[src/rtl/processador_multiciclo.sv]
// rtl/processador_multiciclo.sv - multi-cycle 8-bit-ISA core with req/ack memories; optional PROC_PERF_CNT_EN counters
module processador_multiciclo #(
    parameter int DATA_W = 8,
    parameter int PC_W   = 8
) (
    input  logic              clock,
    input  logic              reset,
    output logic [PC_W-1:0]   imem_addr,
    output logic              imem_req,
    input  logic              imem_ack,
    input  logic [7:0]        imem_rdata,
    output logic [DATA_W-1:0] dmem_addr,
    output logic [DATA_W-1:0] dmem_wdata,
    output logic              dmem_we,
    output logic              dmem_req,
    input  logic              dmem_ack,
    input  logic [DATA_W-1:0] dmem_rdata,
`ifdef PROC_PERF_CNT_EN
    output logic              halted,
    output logic [31:0]       instret,
    output logic [31:0]       stall_cycles
`else
    output logic              halted
`endif
);

    typedef enum logic [2:0] {
        S_FETCH, S_DECODE, S_EXEC, S_MEM, S_HALTED
    } state_t;

    localparam logic [2:0] OP_ADD  = 3'b000;
    localparam logic [2:0] OP_SUB  = 3'b001;
    localparam logic [2:0] OP_ADDI = 3'b010;
    localparam logic [2:0] OP_LW   = 3'b011;
    localparam logic [2:0] OP_SW   = 3'b100;
    localparam logic [2:0] OP_BEQZ = 3'b101;
    localparam logic [2:0] OP_JMP  = 3'b110;
    localparam logic [2:0] OP_HALT = 3'b111;
    localparam logic [PC_W-1:0] PC_ONE = 1;

    state_t            state_q, state_d;
    logic [PC_W-1:0]   pc_q, pc_d;
    logic [7:0]        ir_q, ir_d;
    logic [DATA_W-1:0] a_q, a_d, b_q, b_d;
    logic [DATA_W-1:0] regs_q [4];
    logic [DATA_W-1:0] regs_d [4];
    logic              halted_q, halted_d;
    logic              imem_req_q, imem_req_d;
    logic              dmem_req_q, dmem_req_d;

    logic [2:0]        op;
    logic [1:0]        rd, rs;
    logic [DATA_W-1:0] imm3_dw;
    logic [PC_W-1:0]   imm3_pc, imm5_pc, pc_plus1;

    assign op       = ir_q[7:5];
    assign rd       = ir_q[4:3];
    assign rs       = ir_q[2:1];
    assign imm3_dw  = {{(DATA_W-3){ir_q[2]}}, ir_q[2:0]};
    assign imm3_pc  = {{(PC_W-3){ir_q[2]}}, ir_q[2:0]};
    assign imm5_pc  = {{(PC_W-5){ir_q[4]}}, ir_q[4:0]};
    assign pc_plus1 = pc_q + PC_ONE;

`ifdef PROC_PERF_CNT_EN
    logic [31:0] instret_q, instret_d, stall_q, stall_d;
    logic        retire;
    assign instret      = instret_q;
    assign stall_cycles = stall_q;
`endif

    // Requests are held in flops; the reset term only masks them during the reset cycle itself
    assign imem_req   = imem_req_q & ~reset;
    assign dmem_req   = dmem_req_q & ~reset;
    assign imem_addr  = pc_q;
    assign dmem_addr  = b_q;
    assign dmem_wdata = a_q;
    assign dmem_we    = (op == OP_SW);
    assign halted     = halted_q;

    // Next-state logic: FSM sequencing, register file writes, ALU and PC update
    always_comb begin
        state_d    = state_q;
        pc_d       = pc_q;
        ir_d       = ir_q;
        a_d        = a_q;
        b_d        = b_q;
        regs_d     = regs_q;
        halted_d   = halted_q;
        imem_req_d = imem_req_q;
        dmem_req_d = dmem_req_q;
`ifdef PROC_PERF_CNT_EN
        retire     = 1'b0;
`endif
        case (state_q)
            S_FETCH: begin
                if (imem_ack) begin
                    ir_d       = imem_rdata;
                    imem_req_d = 1'b0;
                    state_d    = S_DECODE;
                end
            end
            S_DECODE: begin
                a_d = regs_q[rd];
                b_d = regs_q[rs];
                if (op == OP_HALT) begin
                    state_d  = S_HALTED;
                    halted_d = 1'b1;
`ifdef PROC_PERF_CNT_EN
                    retire   = 1'b1;
`endif
                end else if (op == OP_LW || op == OP_SW) begin
                    state_d    = S_MEM;
                    dmem_req_d = 1'b1;
                end else begin
                    state_d = S_EXEC;
                end
            end
            S_EXEC: begin
                case (op)
                    OP_ADD:  regs_d[rd] = a_q + b_q;
                    OP_SUB:  regs_d[rd] = a_q - b_q;
                    OP_ADDI: regs_d[rd] = a_q + imm3_dw;
                    default: ;
                endcase
                if (op == OP_BEQZ && a_q == '0) pc_d = pc_plus1 + imm3_pc;
                else if (op == OP_JMP)          pc_d = pc_plus1 + imm5_pc;
                else                            pc_d = pc_plus1;
                state_d    = S_FETCH;
                imem_req_d = 1'b1;
`ifdef PROC_PERF_CNT_EN
                retire     = 1'b1;
`endif
            end
            S_MEM: begin
                if (dmem_ack) begin
                    if (op == OP_LW) regs_d[rd] = dmem_rdata;
                    pc_d       = pc_plus1;
                    dmem_req_d = 1'b0;
                    imem_req_d = 1'b1;
                    state_d    = S_FETCH;
`ifdef PROC_PERF_CNT_EN
                    retire     = 1'b1;
`endif
                end
            end
            default: ;
        endcase
`ifdef PROC_PERF_CNT_EN
        instret_d = instret_q + {31'd0, retire};
        stall_d   = stall_q + {31'd0, (state_q == S_FETCH && !imem_ack) ||
                                      (state_q == S_MEM && !dmem_ack)};
`endif
    end

    // State registers with synchronous reset; no side effect survives a reset edge
    always_ff @(posedge clock) begin
        if (reset) begin
            state_q    <= S_FETCH;
            pc_q       <= '0;
            ir_q       <= '0;
            a_q        <= '0;
            b_q        <= '0;
            regs_q     <= '{default: '0};
            halted_q   <= 1'b0;
            imem_req_q <= 1'b1;
            dmem_req_q <= 1'b0;
`ifdef PROC_PERF_CNT_EN
            instret_q  <= '0;
            stall_q    <= '0;
`endif
        end else begin
            state_q    <= state_d;
            pc_q       <= pc_d;
            ir_q       <= ir_d;
            a_q        <= a_d;
            b_q        <= b_d;
            regs_q     <= regs_d;
            halted_q   <= halted_d;
            imem_req_q <= imem_req_d;
            dmem_req_q <= dmem_req_d;
`ifdef PROC_PERF_CNT_EN
            instret_q  <= instret_d;
            stall_q    <= stall_d;
`endif
        end
    end

endmodule
[config.mk]
export PLATFORM = asap7
export DESIGN_NAME = processador_multiciclo
export DESIGN_NICKNAME = d
export VERILOG_FILES = /design/src/rtl/processador_multiciclo.sv
export SDC_FILE = /design/constraint.sdc
export NUM_CORES = 1
export LEC_CHECK = 0
export BUFFER_PORTS_ARGS = -buffer_cell BUFx4_ASAP7_75t_R
export CAP_MARGIN = 20
export CORE_MARGIN = 2.5
export CORE_UTILIZATION = 40
export CORNER = TC
export DETAILED_ROUTE_END_ITERATION = 6
export GPL_TIMING_DRIVEN = 0
export PLACE_DENSITY_LB_ADDON = 0.3
export SLEW_MARGIN = 20
export SYNTH_ARGS = -nofsm -noshare
export SYNTH_HDL_FRONTEND = slang
export SYNTH_SLANG_ARGS = --single-unit
[constraint.sdc]
# times in ps, capacitances in fF
create_clock -name clock -period 695 [get_ports clock]
set_input_delay 139 -clock clock [delete_from_list [all_inputs] [get_ports clock]]
set_output_delay 139 -clock clock [all_outputs]
set_load 0.5 [all_outputs]
==> results_dict.tcl, run 1 <==
set metrics [dict create \
    max_freq_mhz 1850 \
    clock-root-buffer "BUFx4" \
    clock_sinks 70 \
    seqPwrFrac_pct 24.7 \
    synth_seq_cells 70 \
    dp_hpwl_um 2050 \
    syn_area_per_cell_um2 0.119 \
    grt-ovfl-total 0 \
    cap_violations 0 \
    slew-limit-headroom_pct 69.9 \
    drtPass1Iterations 4 \
    totalWireLength_um 2740 \
    hold_violations 0 \
    crit_required_ps 758 \
    hold_buffers 0 \
    switching_share_pct 37.3 \
    post-cts-setup-buffers 0 \
    setup.worst_path.end_class "flop" \
    dp_cells 902 \
    die_x_um 19.9 \
    clock_latency_ps 67 \
    die_area_um2 398 \
    clk_path_buf_depth 2 \
    p_leak_uw 0.0969 \
    gp_congestion 0.630 \
    synth_area_um2 89.3 \
    ys_async_sr_fraction_pct 0 \
    drive_gt1_share_pct 41.7 \
    netlist_instances 747 \
    p_int_uw 405 \
    startpoint_type "flop" \
    nets 831 \
    cts-resized-gates 0 \
    ir_worst_vdd_mv 1.84 \
    fin_util_pct 46.5 \
    drt.antenna.violating_nets 0 \
    initial_core_util_pct 41.2 \
    path_clk_slew_ps 28 \
    vias 7908 \
    grt_pass1_wl_um 3980 \
    crit_fanout 10 \
    num_antenna_cells 0 \
    min_period_over_period_pct 77.9 \
    criticalPathCategory "reg2reg" \
    drt_iter0_drc 222 \
    m4_usage_pct 2.62 \
    tightest_slew_ps 96.2 \
    fill_cells 1178 \
    stdcell_count 918 \
    place_worst_setup_slack_ps 163 \
    rows 54 \
    hold_class "reg2reg" \
    ys_warn_count 1 \
    drt-wirelength-per-cell_um 2.99 \
    syn-num-nets 773 \
    drcViolationCount 0 \
    rsz0062_at_grt "false" \
    finalMaxSlewViolations 0 \
    ys_types 42 \
    dominantRegCellSynth "DFFHQNx1" \
    io_pins 48 \
    status "finished, final reports clean" \
    numCtsBuffers 9 \
    power_density_nw_per_um2 6420 \
    top_usage_layer "M2" \
    port_buffers 47 \
    p_comb_share_pct 51.6 \
    grt_usage_pct 8.14 \
    final.setup.worst_slack_ps 153 \
    setup_tns_ps 0 \
    htree_levels 3 \
    cts_tree "built" \
    vias_per_cell 8.61 \
    ys_seq_area_share_pct 22.9 \
    finClkSkew_ps 5.22 \
    use_m3_pct 15.4 \
    arrival_ps 604 \
    setup_viol 0 \
    use_m2_pct 19.1 \
    grt_pass1_vias 6725 \
    grt_max_degree 14 \
    p_switching_uw 241 \
    core_um2 217 \
    p_clk_share_pct 23.6 \
    areaGrowthSynthToFinish_pct 12.7 \
    die_y_um 19.9 \
    finalCriticalPeriod_ps 542 \
]
metrics by stage:
stage | cell area, µm² | hold slack (ps) | total power, µW
2_1_floorplan | 89.3 | 52.2 | 429
3_3_place_gp | 97.2 | 53.9 | 494
3_5_place_dp | 97.2 | 55.0 | 493
4_1_cts | 101 | 54.9 | 643
5_1_grt | 101 | 56.1 | 664
6_report | 101 | 53.9 | 646
cells by family after synthesis:
group | after synthesis | share of synthesized area [%]
and+or+nand+nor | 221 | 22.2
buffers and inverters | 133 | 8.93
DFF | 70 | 22.9
adders and majority gates | 10 | 1.96
xor gates and xnor gates | 50 | 9.05
AOI/OAI and AO/OA | 263 | 35.0
Yosys cell counts (2+ instances only):
library cell,number,share of area [%]
OA211x2,80,10
OA21x2,30,3.4
BUFx3,3,0.29
OAI21x1,7,0.91
NAND2x1,66,6.5
AND4x1,9,1.0
OA22x2,4,0.65
OAI22x1,10,1.6
OA222x2,5,0.98
XNOR2x2,38,6.8
MAJx2,4,0.59
AOI211x1,5,0.98
BUFx2,48,3.9
AO221x1,28,4.6
INVx1,75,3.7
OR2x2,6,0.59
XOR2x2,8,1.4
AO222x2,4,0.78
NOR2x1,19,1.9
AO32x1,12,1.6
BUFx6f,4,0.65
AOI21x1,18,2.4
AND3x1,34,3.3
XNOR2x1,4,0.78
FAx1,6,1.4
OA33x2,2,0.33
DFFHQNx1,70,23
AND4x2,2,0.26
AND2x2,33,3.2
OR3x1,38,3.7
AO21x1,49,4.8
AO22x1,6,0.88
OR4x1,11,1.3
placed cells by master (no fill, tap or decap), types with 5 or more instances in the layout:
| cell type | Yosys | final |
|---|---|---|
| XNOR2x2 | 38 | 38 |
| AND2x2 | 33 | 33 |
| AO21x1 | 49 | 49 |
| OA21x2 | 30 | 30 |
| XOR2x2 | 8 | 8 |
| FAx1 | 6 | 6 |
| OAI22x1 | 10 | 10 |
| AO32x1 | 12 | 12 |
| AOI211x1 | 5 | 5 |
| NAND2x1 | 66 | 66 |
| DFFHQNx1 | 70 | 70 |
| BUFx24 | 0 | 5 |
| BUFx2 | 48 | 48 |
| OA222x2 | 5 | 5 |
| AOI21x1 | 18 | 18 |
| OR4x1 | 11 | 11 |
| AO221x1 | 28 | 28 |
| OAI21x1 | 7 | 7 |
| OA211x2 | 80 | 80 |
| OR2x2 | 6 | 6 |
| INVx1 | 75 | 75 |
| NOR2x1 | 19 | 19 |
| OR3x1 | 38 | 38 |
| AND4x1 | 9 | 9 |
| AO22x1 | 6 | 6 |
| AND3x1 | 34 | 34 |
| BUFx4 | 0 | 56 |
worst paths after layout:
kind	slack (ps)	endpoint	start	cells after the start
setup reg to reg	153	regs_q[21]	ir_q[1]	13
setup / recovery	153	regs_q[21]	ir_q[1]	13
hold / removal	54	halted	halted	1
hold reg to reg	54	halted	halted	1
metal layers:
layer	wire [µm]	up-vias
M1	-	2819
M2	974	4300
M3	1250	713
M4	408	76
M5	109	0
M6	0	0
M7	0	-
layout make-up:
class,count,area (µm²),share of cell area [%]
buffer,57,4.64,4.61
multi-input combinational,544,60.9,60.5
clock buffer,15,3.31,3.29
inverter,76,3.34,3.32
tap,108,3.15,3.13
timing repair buffer,47,4.80,4.77
clock inverter,1,0.102,0.101
sequential,70,20.4,20.3
registers in the layout (all words and copies together), names as in the netlist:
| signal | flops |
|---|---|
| regs_q | 32 |
| dmem_addr | 8 |
| dmem_wdata | 8 |
| imem_addr | 8 |
| ir_q | 8 |
| state_q | 3 |
| dmem_req_q | 1 |
| halted | 1 |
| imem_req_q | 1 |
power by group through the flow:
stage | logic (µW) | registers, µW | clock network [µW]
2_1_floorplan | 266 | 163 | 0
3_3_place_gp | 329 | 165 | 0
3_5_place_dp | 328 | 165 | 0
4_1_cts | 330 | 160 | 153
5_1_grt | 345 | 161 | 157
6_report | 334 | 160 | 153
worst max-delay path, cell delays in order (launching register included):
cell      delay, ps
DFFHQNx1         72
BUFx2            49
INVx1            19
BUFx2            40
FAx1             52
INVx1            28
FAx1             54
AND4x1           46
OR3x1            22
AOI21x1          15
OR2x2            32
AO222x2          43
AO221x1          28
OA211x2          35
Power figures use the tool's default switching activity.
==> run 2, diff against run 1 <==
clock period = 500 ps   (was 695 ps; I/O delays follow)
==> results_dict.tcl, run 2 (synthesis gave the netlist of run 1 again) <==
set metrics [dict create \
    drive_gt1_share_pct 41.9 \
    htree_levels 3 \
    regMostFlops "regs_q" \
    p_leak_uw 0.0975 \
    vias 7919 \
    largest_reg_flops 32 \
    criticalPathCategory "reg2reg" \
    io_pins 48 \
    setup.worst_path.end_class "flop" \
    areaGrowthSynthToFinish_pct 13.1 \
    stdcell_count 921 \
    rrSetupSlack_ps 13 \
    p_comb_share_pct 51.8 \
    arrival_ps 550 \
    hold_path_depth 1 \
    die_area_um2 398 \
    final_cell_mix "OA211x2 (80), INVx1 (75), DFFHQNx1 (70), NAND2x1 (66), BUFx4 (56)" \
    clock-root-buffer "BUFx4" \
    dp_hpwl_um 2050 \
    rsz0062_at_grt "false" \
    gp_congestion 0.630 \
    drtPass1Iterations 4 \
    grt_usage_pct 8.14 \
    fill_cells 1177 \
    timing.rr.start "ir_q[1]" \
    cts_tree "built" \
    min_period_over_period_pct 97.4 \
    grt_pass1_wl_um 3990 \
    clock_latency_ps 67 \
    seqPwrFrac_pct 24.6 \
    switching_share_pct 37.3 \
    hold_class "reg2reg" \
    hold_buffers 0 \
    fin_area_um2 101 \
    p_clk_share_pct 23.6 \
    worst_r2r_endpoint "regs_q[21]" \
    dp_cells 902 \
    finalMaxSlewViolations 0 \
    ir_worst_vdd_mv 2.55 \
    startpoint_type "flop" \
    p_switching_uw 335 \
    port_buffers 47 \
    clock_sinks 70 \
    initial_core_util_pct 41.2 \
    hp-start "halted" \
    grt_pass1_vias 6741 \
    die_x_um 19.9 \
    p_int_uw 564 \
    setup_viol 0 \
    finClkSkew_ps 4.67 \
    r2r.worst_path.cells 13 \
    num_antenna_cells 0 \
    finalCriticalPeriod_ps 487 \
    cap_violations 0 \
    place_area_um2 97.2 \
    crit_fanout 10 \
    path_clk_slew_ps 27 \
    vias_per_cell 8.60 \
    rows 54 \
    tightest_slew_ps 96.1 \
    numCtsBuffers 9 \
    grt-ovfl-total 0 \
    drt-wirelength-per-cell_um 2.98 \
    nets 834 \
    hold-path-endpoint "halted" \
    die_y_um 19.9 \
    crit_required_ps 563 \
    drcViolationCount 0 \
    hold_violations 0 \
    holdWs_ps 54.0 \
    clk_path_buf_depth 2 \
    core_um2 217 \
    drt_iter0_drc 230 \
    slew-limit-headroom_pct 70.0 \
    max_freq_mhz 2050 \
    drt.antenna.violating_nets 0 \
    setup_tns_ps 0 \
    totalWireLength_um 2740 \
    power_density_nw_per_um2 8910 \
    grt_max_degree 14 \
    status "finished, final reports clean" \
    layout_commonest_cell "OA211x2" \
]
## run 2: cell types whose count changed in the layout (fill, tap and decap cells not counted)
cell,change
BUFx2,-2
BUFx3,+5
## run 2: layer usage
| metal | vias up | wire [µm] | track usage, % |
|---|---|---|---|
| M1 | 2825 | - | - |
| M2 | 4292 | 983 | 19.1 |
| M3 | 714 | 1250 | 15.4 |
| M4 | 86 | 399 | 2.62 |
| M5 | 2 | 111 | 2.50 |
| M6 | 0 | 0 | 0 |
| M7 | - | 0 | 0 |
## run 2: worst max-delay path, stage by stage (launching register included)
cell and delay [ps]:
DFFHQNx1 58, BUFx3 34, INVx1 17, BUFx3 33
FAx1 38, INVx1 25, FAx1 54, AND4x1 46
OR3x1 22, AOI21x1 14, OR2x2 32, AO222x2 43
AO221x1 28, OA211x2 35
## run 2: metrics by stage
stage / total power (µW) / setup slack [ps] / utilization [%]
floorplan: 596 / 20.6 / -
global placement: 687 / -31.6 / 44.9
detailed placement: 686 / -31.5 / 44.9
CTS: 895 / 12.4 / 46.6
global route: 924 / 3.23 / 46.6
finish: 899 / 12.9 / 46.6
## run 2: layout make-up
type,instances,area [µm²],share of cell area (%)
Clock buffer,15,3.31,3.28
Buffer,57,4.67,4.62
Clock inverter,1,0.102,0.101
Timing Repair Buffer,50,5.06,5.01
Tap cell,108,3.15,3.12
Multi-Input combinational cell,544,60.9,60.3
Inverter,76,3.34,3.31
Sequential cell,70,20.4,20.2
## run 2: worst max-delay path by stage
stage / startpoint / end / slack, ps / cells past startpoint
final: ir_q[1] / regs_q[21] / 13 / 13
after detailed placement: ir_q[1] / regs_q[19] / -32 / 14
after global routing: ir_q[1] / regs_q[21] / 3 / 13
after CTS: ir_q[1] / regs_q[21] / 12 / 13
after floorplan: ir_q[1] / regs_q[19] / 21 / 14
after global placement: ir_q[1] / regs_q[19] / -32 / 14
## run 2: what timing repair did
action	in CTS	in global routing
pin swaps	2	2
gates resized for setup	1	1
setup buffers	2	1
setup endpoints to repair	10	5
## run 2: power groups by stage
stage / logic, µW / clock network, µW / registers [µW]
6_report: 466 / 212 / 222
5_1_grt: 482 / 219 / 223
4_1_cts: 460 / 213 / 222
3_5_place_dp: 456 / 0 / 230
3_3_place_gp: 457 / 0 / 230
2_1_floorplan: 370 / 0 / 226
==> run 3, diff against run 2 <==
clock period = 490 ps   (was 500 ps; I/O delays follow)
==> results_dict.tcl, run 3 (synthesis gave the netlist of run 1 again) <==
set metrics [dict create \
    status "finished, final reports clean" \
    path_cells "BUFx6f -> INVx1 -> BUFx3 -> FAx1 -> INVx1 -> FAx1 -> INVx1 -> AND4x1 -> OR3x1 -> AOI21x1 -> OR2x2 -> AO222x2 -> AO221x1 -> OA211x2" \
    vias_per_cell 8.55 \
    path_buf_inv 5 \
    final.setup.worst_slack_ps 14.5 \
    vias 7883 \
    power_density_nw_per_um2 9090 \
    grt_max_degree 14 \
    hold_path_depth 1 \
    numCtsBuffers 9 \
    drt-wirelength-per-cell_um 2.98 \
    nets 835 \
    gp_congestion 0.630 \
    cap_violations 0 \
    fin_util_pct 46.7 \
    slew-limit-headroom_pct 69.7 \
    timing.rr.start "ir_q[1]" \
    port_buffers 47 \
    drt_iter0_drc 244 \
    finalCriticalPeriod_ps 476 \
    crit_family "buffers and inverters" \
    rows 54 \
    arrival_ps 538 \
    cpMostUsedCell "INVx1" \
    use_m2_pct 19.1 \
    hp-start "halted" \
    totalWireLength_um 2750 \
    regMostFlops "regs_q" \
    grt-ovfl-total 0 \
    final_cell_mix "OA211x2 (80), INVx1 (75), DFFHQNx1 (70), NAND2x1 (66), BUFx4 (56)" \
    wl_m2_um 986 \
    initial_core_util_pct 41.2 \
    crit_slowest_cell "DFFHQNx1" \
    p_total_uw 919 \
    switching_share_pct 37.2 \
    hold_violations 0 \
    drive_gt1_share_pct 42.0 \
    cts_tree "built" \
    hold-path-endpoint "halted" \
    p_leak_uw 0.0978 \
    rrSetupSlack_ps 14 \
    startpoint_type "flop" \
    criticalPathCategory "reg2reg" \
    slowest_delay_ps 60 \
    wl_m4_um 400 \
    finalMaxSlewViolations 0 \
    use_m3_pct 15.4 \
    grt_usage_pct 8.14 \
    clock_sinks 70 \
    hold_buffers 0 \
    largest_reg_flops 32 \
    die_x_um 19.9 \
    rsz0062_at_grt "false" \
    grt_pass1_vias 6741 \
    num_antenna_cells 0 \
    crit_fanout 10 \
    setup_tns_ps 0 \
    drcViolationCount 0 \
    fill_cells 1177 \
    worst_r2r_endpoint "regs_q[21]" \
    top_usage_layer "M2" \
    p_comb_share_pct 51.8 \
    setup_viol 0 \
    htree_levels 3 \
    grt_pass1_wl_um 3990 \
    min_period_over_period_pct 97.0 \
    drtPass1Iterations 4 \
    areaGrowthSynthToFinish_pct 13.2 \
    die_area_um2 398 \
    p_switching_uw 342 \
    r2r.worst_path.cells 14 \
    clock-root-buffer "BUFx4" \
    route.m3.wl_um 1250 \
    clk_path_buf_depth 2 \
    die_y_um 19.9 \
    setup.worst_path.end_class "flop" \
    p_clk_share_pct 23.5 \
    place_worst_setup_slack_ps -41.5 \
    seqPwrFrac_pct 24.6 \
    drt.antenna.violating_nets 0 \
    crit_required_ps 552 \
    core_um2 217 \
    tightest_slew_ps 96.9 \
    layout_commonest_cell "OA211x2" \
    hold_class "reg2reg" \
    path_clk_slew_ps 27 \
    holdWs_ps 54.0 \
    dp_hpwl_um 2050 \
    ir_worst_vdd_mv 2.60 \
    io_pins 48 \
    finClkSkew_ps 4.67 \
    p_int_uw 577 \
    m4_usage_pct 2.62 \
    clock_latency_ps 67 \
    max_freq_mhz 2100 \
]
[run 3: cell types whose count changed in the layout (fill, tap and decap cells not counted), sizes merged]
| cell | change |
|---|---|
| BUF | +1 |
[run 3: how the worst max path moves through the flow]
stage / from / end / slack, ps / cells past startpoint
after floorplan: ir_q[1] / regs_q[19] / 11 / 14
after global placement: ir_q[1] / regs_q[19] / -42 / 14
after detailed placement: ir_q[1] / regs_q[19] / -42 / 14
after CTS: ir_q[1] / regs_q[21] / 2 / 13
after global routing: dmem_wdata[1] / regs_q[21] / 4 / 11
final: ir_q[1] / regs_q[21] / 14 / 14
[run 3: worst register-to-register path, stage delays in order, from the launching register on]
cell,delay (ps)
DFFHQNx1,60
BUFx6f,28
INVx1,16
BUFx3,33
FAx1,35
INVx1,26
FAx1,41
INVx1,19
AND4x1,38
OR3x1,22
AOI21x1,15
OR2x2,32
AO222x2,44
AO221x1,28
OA211x2,35
[run 3: area by class of cell]
| type | count | area [µm²] | share of cell area, % |
|---|---|---|---|
| plain buffers | 57 | 4.72 | 4.67 |
| clock buffers | 15 | 3.31 | 3.28 |
| clock inverters | 1 | 0.102 | 0.101 |
| inverters | 76 | 3.34 | 3.30 |
| multi-input cells | 544 | 60.9 | 60.2 |
| flip-flops and latches | 70 | 20.4 | 20.2 |
| well taps | 108 | 3.15 | 3.12 |
| repair buffers | 51 | 5.15 | 5.09 |
[run 3: what timing repair did]
item                       in CTS  in global routing
setup endpoints to repair      12                  6
setup buffers                   2                  2
gates resized for setup         1                  3
pin swaps                       2                  3
[run 3: metrics by stage]
| stage | cell area [µm²] | std cells |
|---|---|---|
| 2_1_floorplan | 89.3 | 747 |
| 3_3_place_gp | 97.2 | 902 |
| 3_5_place_dp | 97.2 | 902 |
| 4_1_cts | 101 | 920 |
| 5_1_grt | 101 | 922 |
| 6_report | 101 | 922 |
[run 3: power groups by stage]
stage / Combinational [µW] / Sequential (µW) / Clock (µW)
after CTS: 469 / 226 / 217
after floorplan: 377 / 231 / 0
final: 476 / 226 / 216
after global placement: 467 / 234 / 0
after detailed placement: 465 / 234 / 0
after global routing: 493 / 228 / 223
[run 3: layer usage]
metal / vias up / share of wire [%]
M7: - / 0
M6: 0 / 0
M5: 0 / 3.9
M4: 82 / 15
M3: 686 / 46
M2: 4288 / 36
M1: 2827 / -
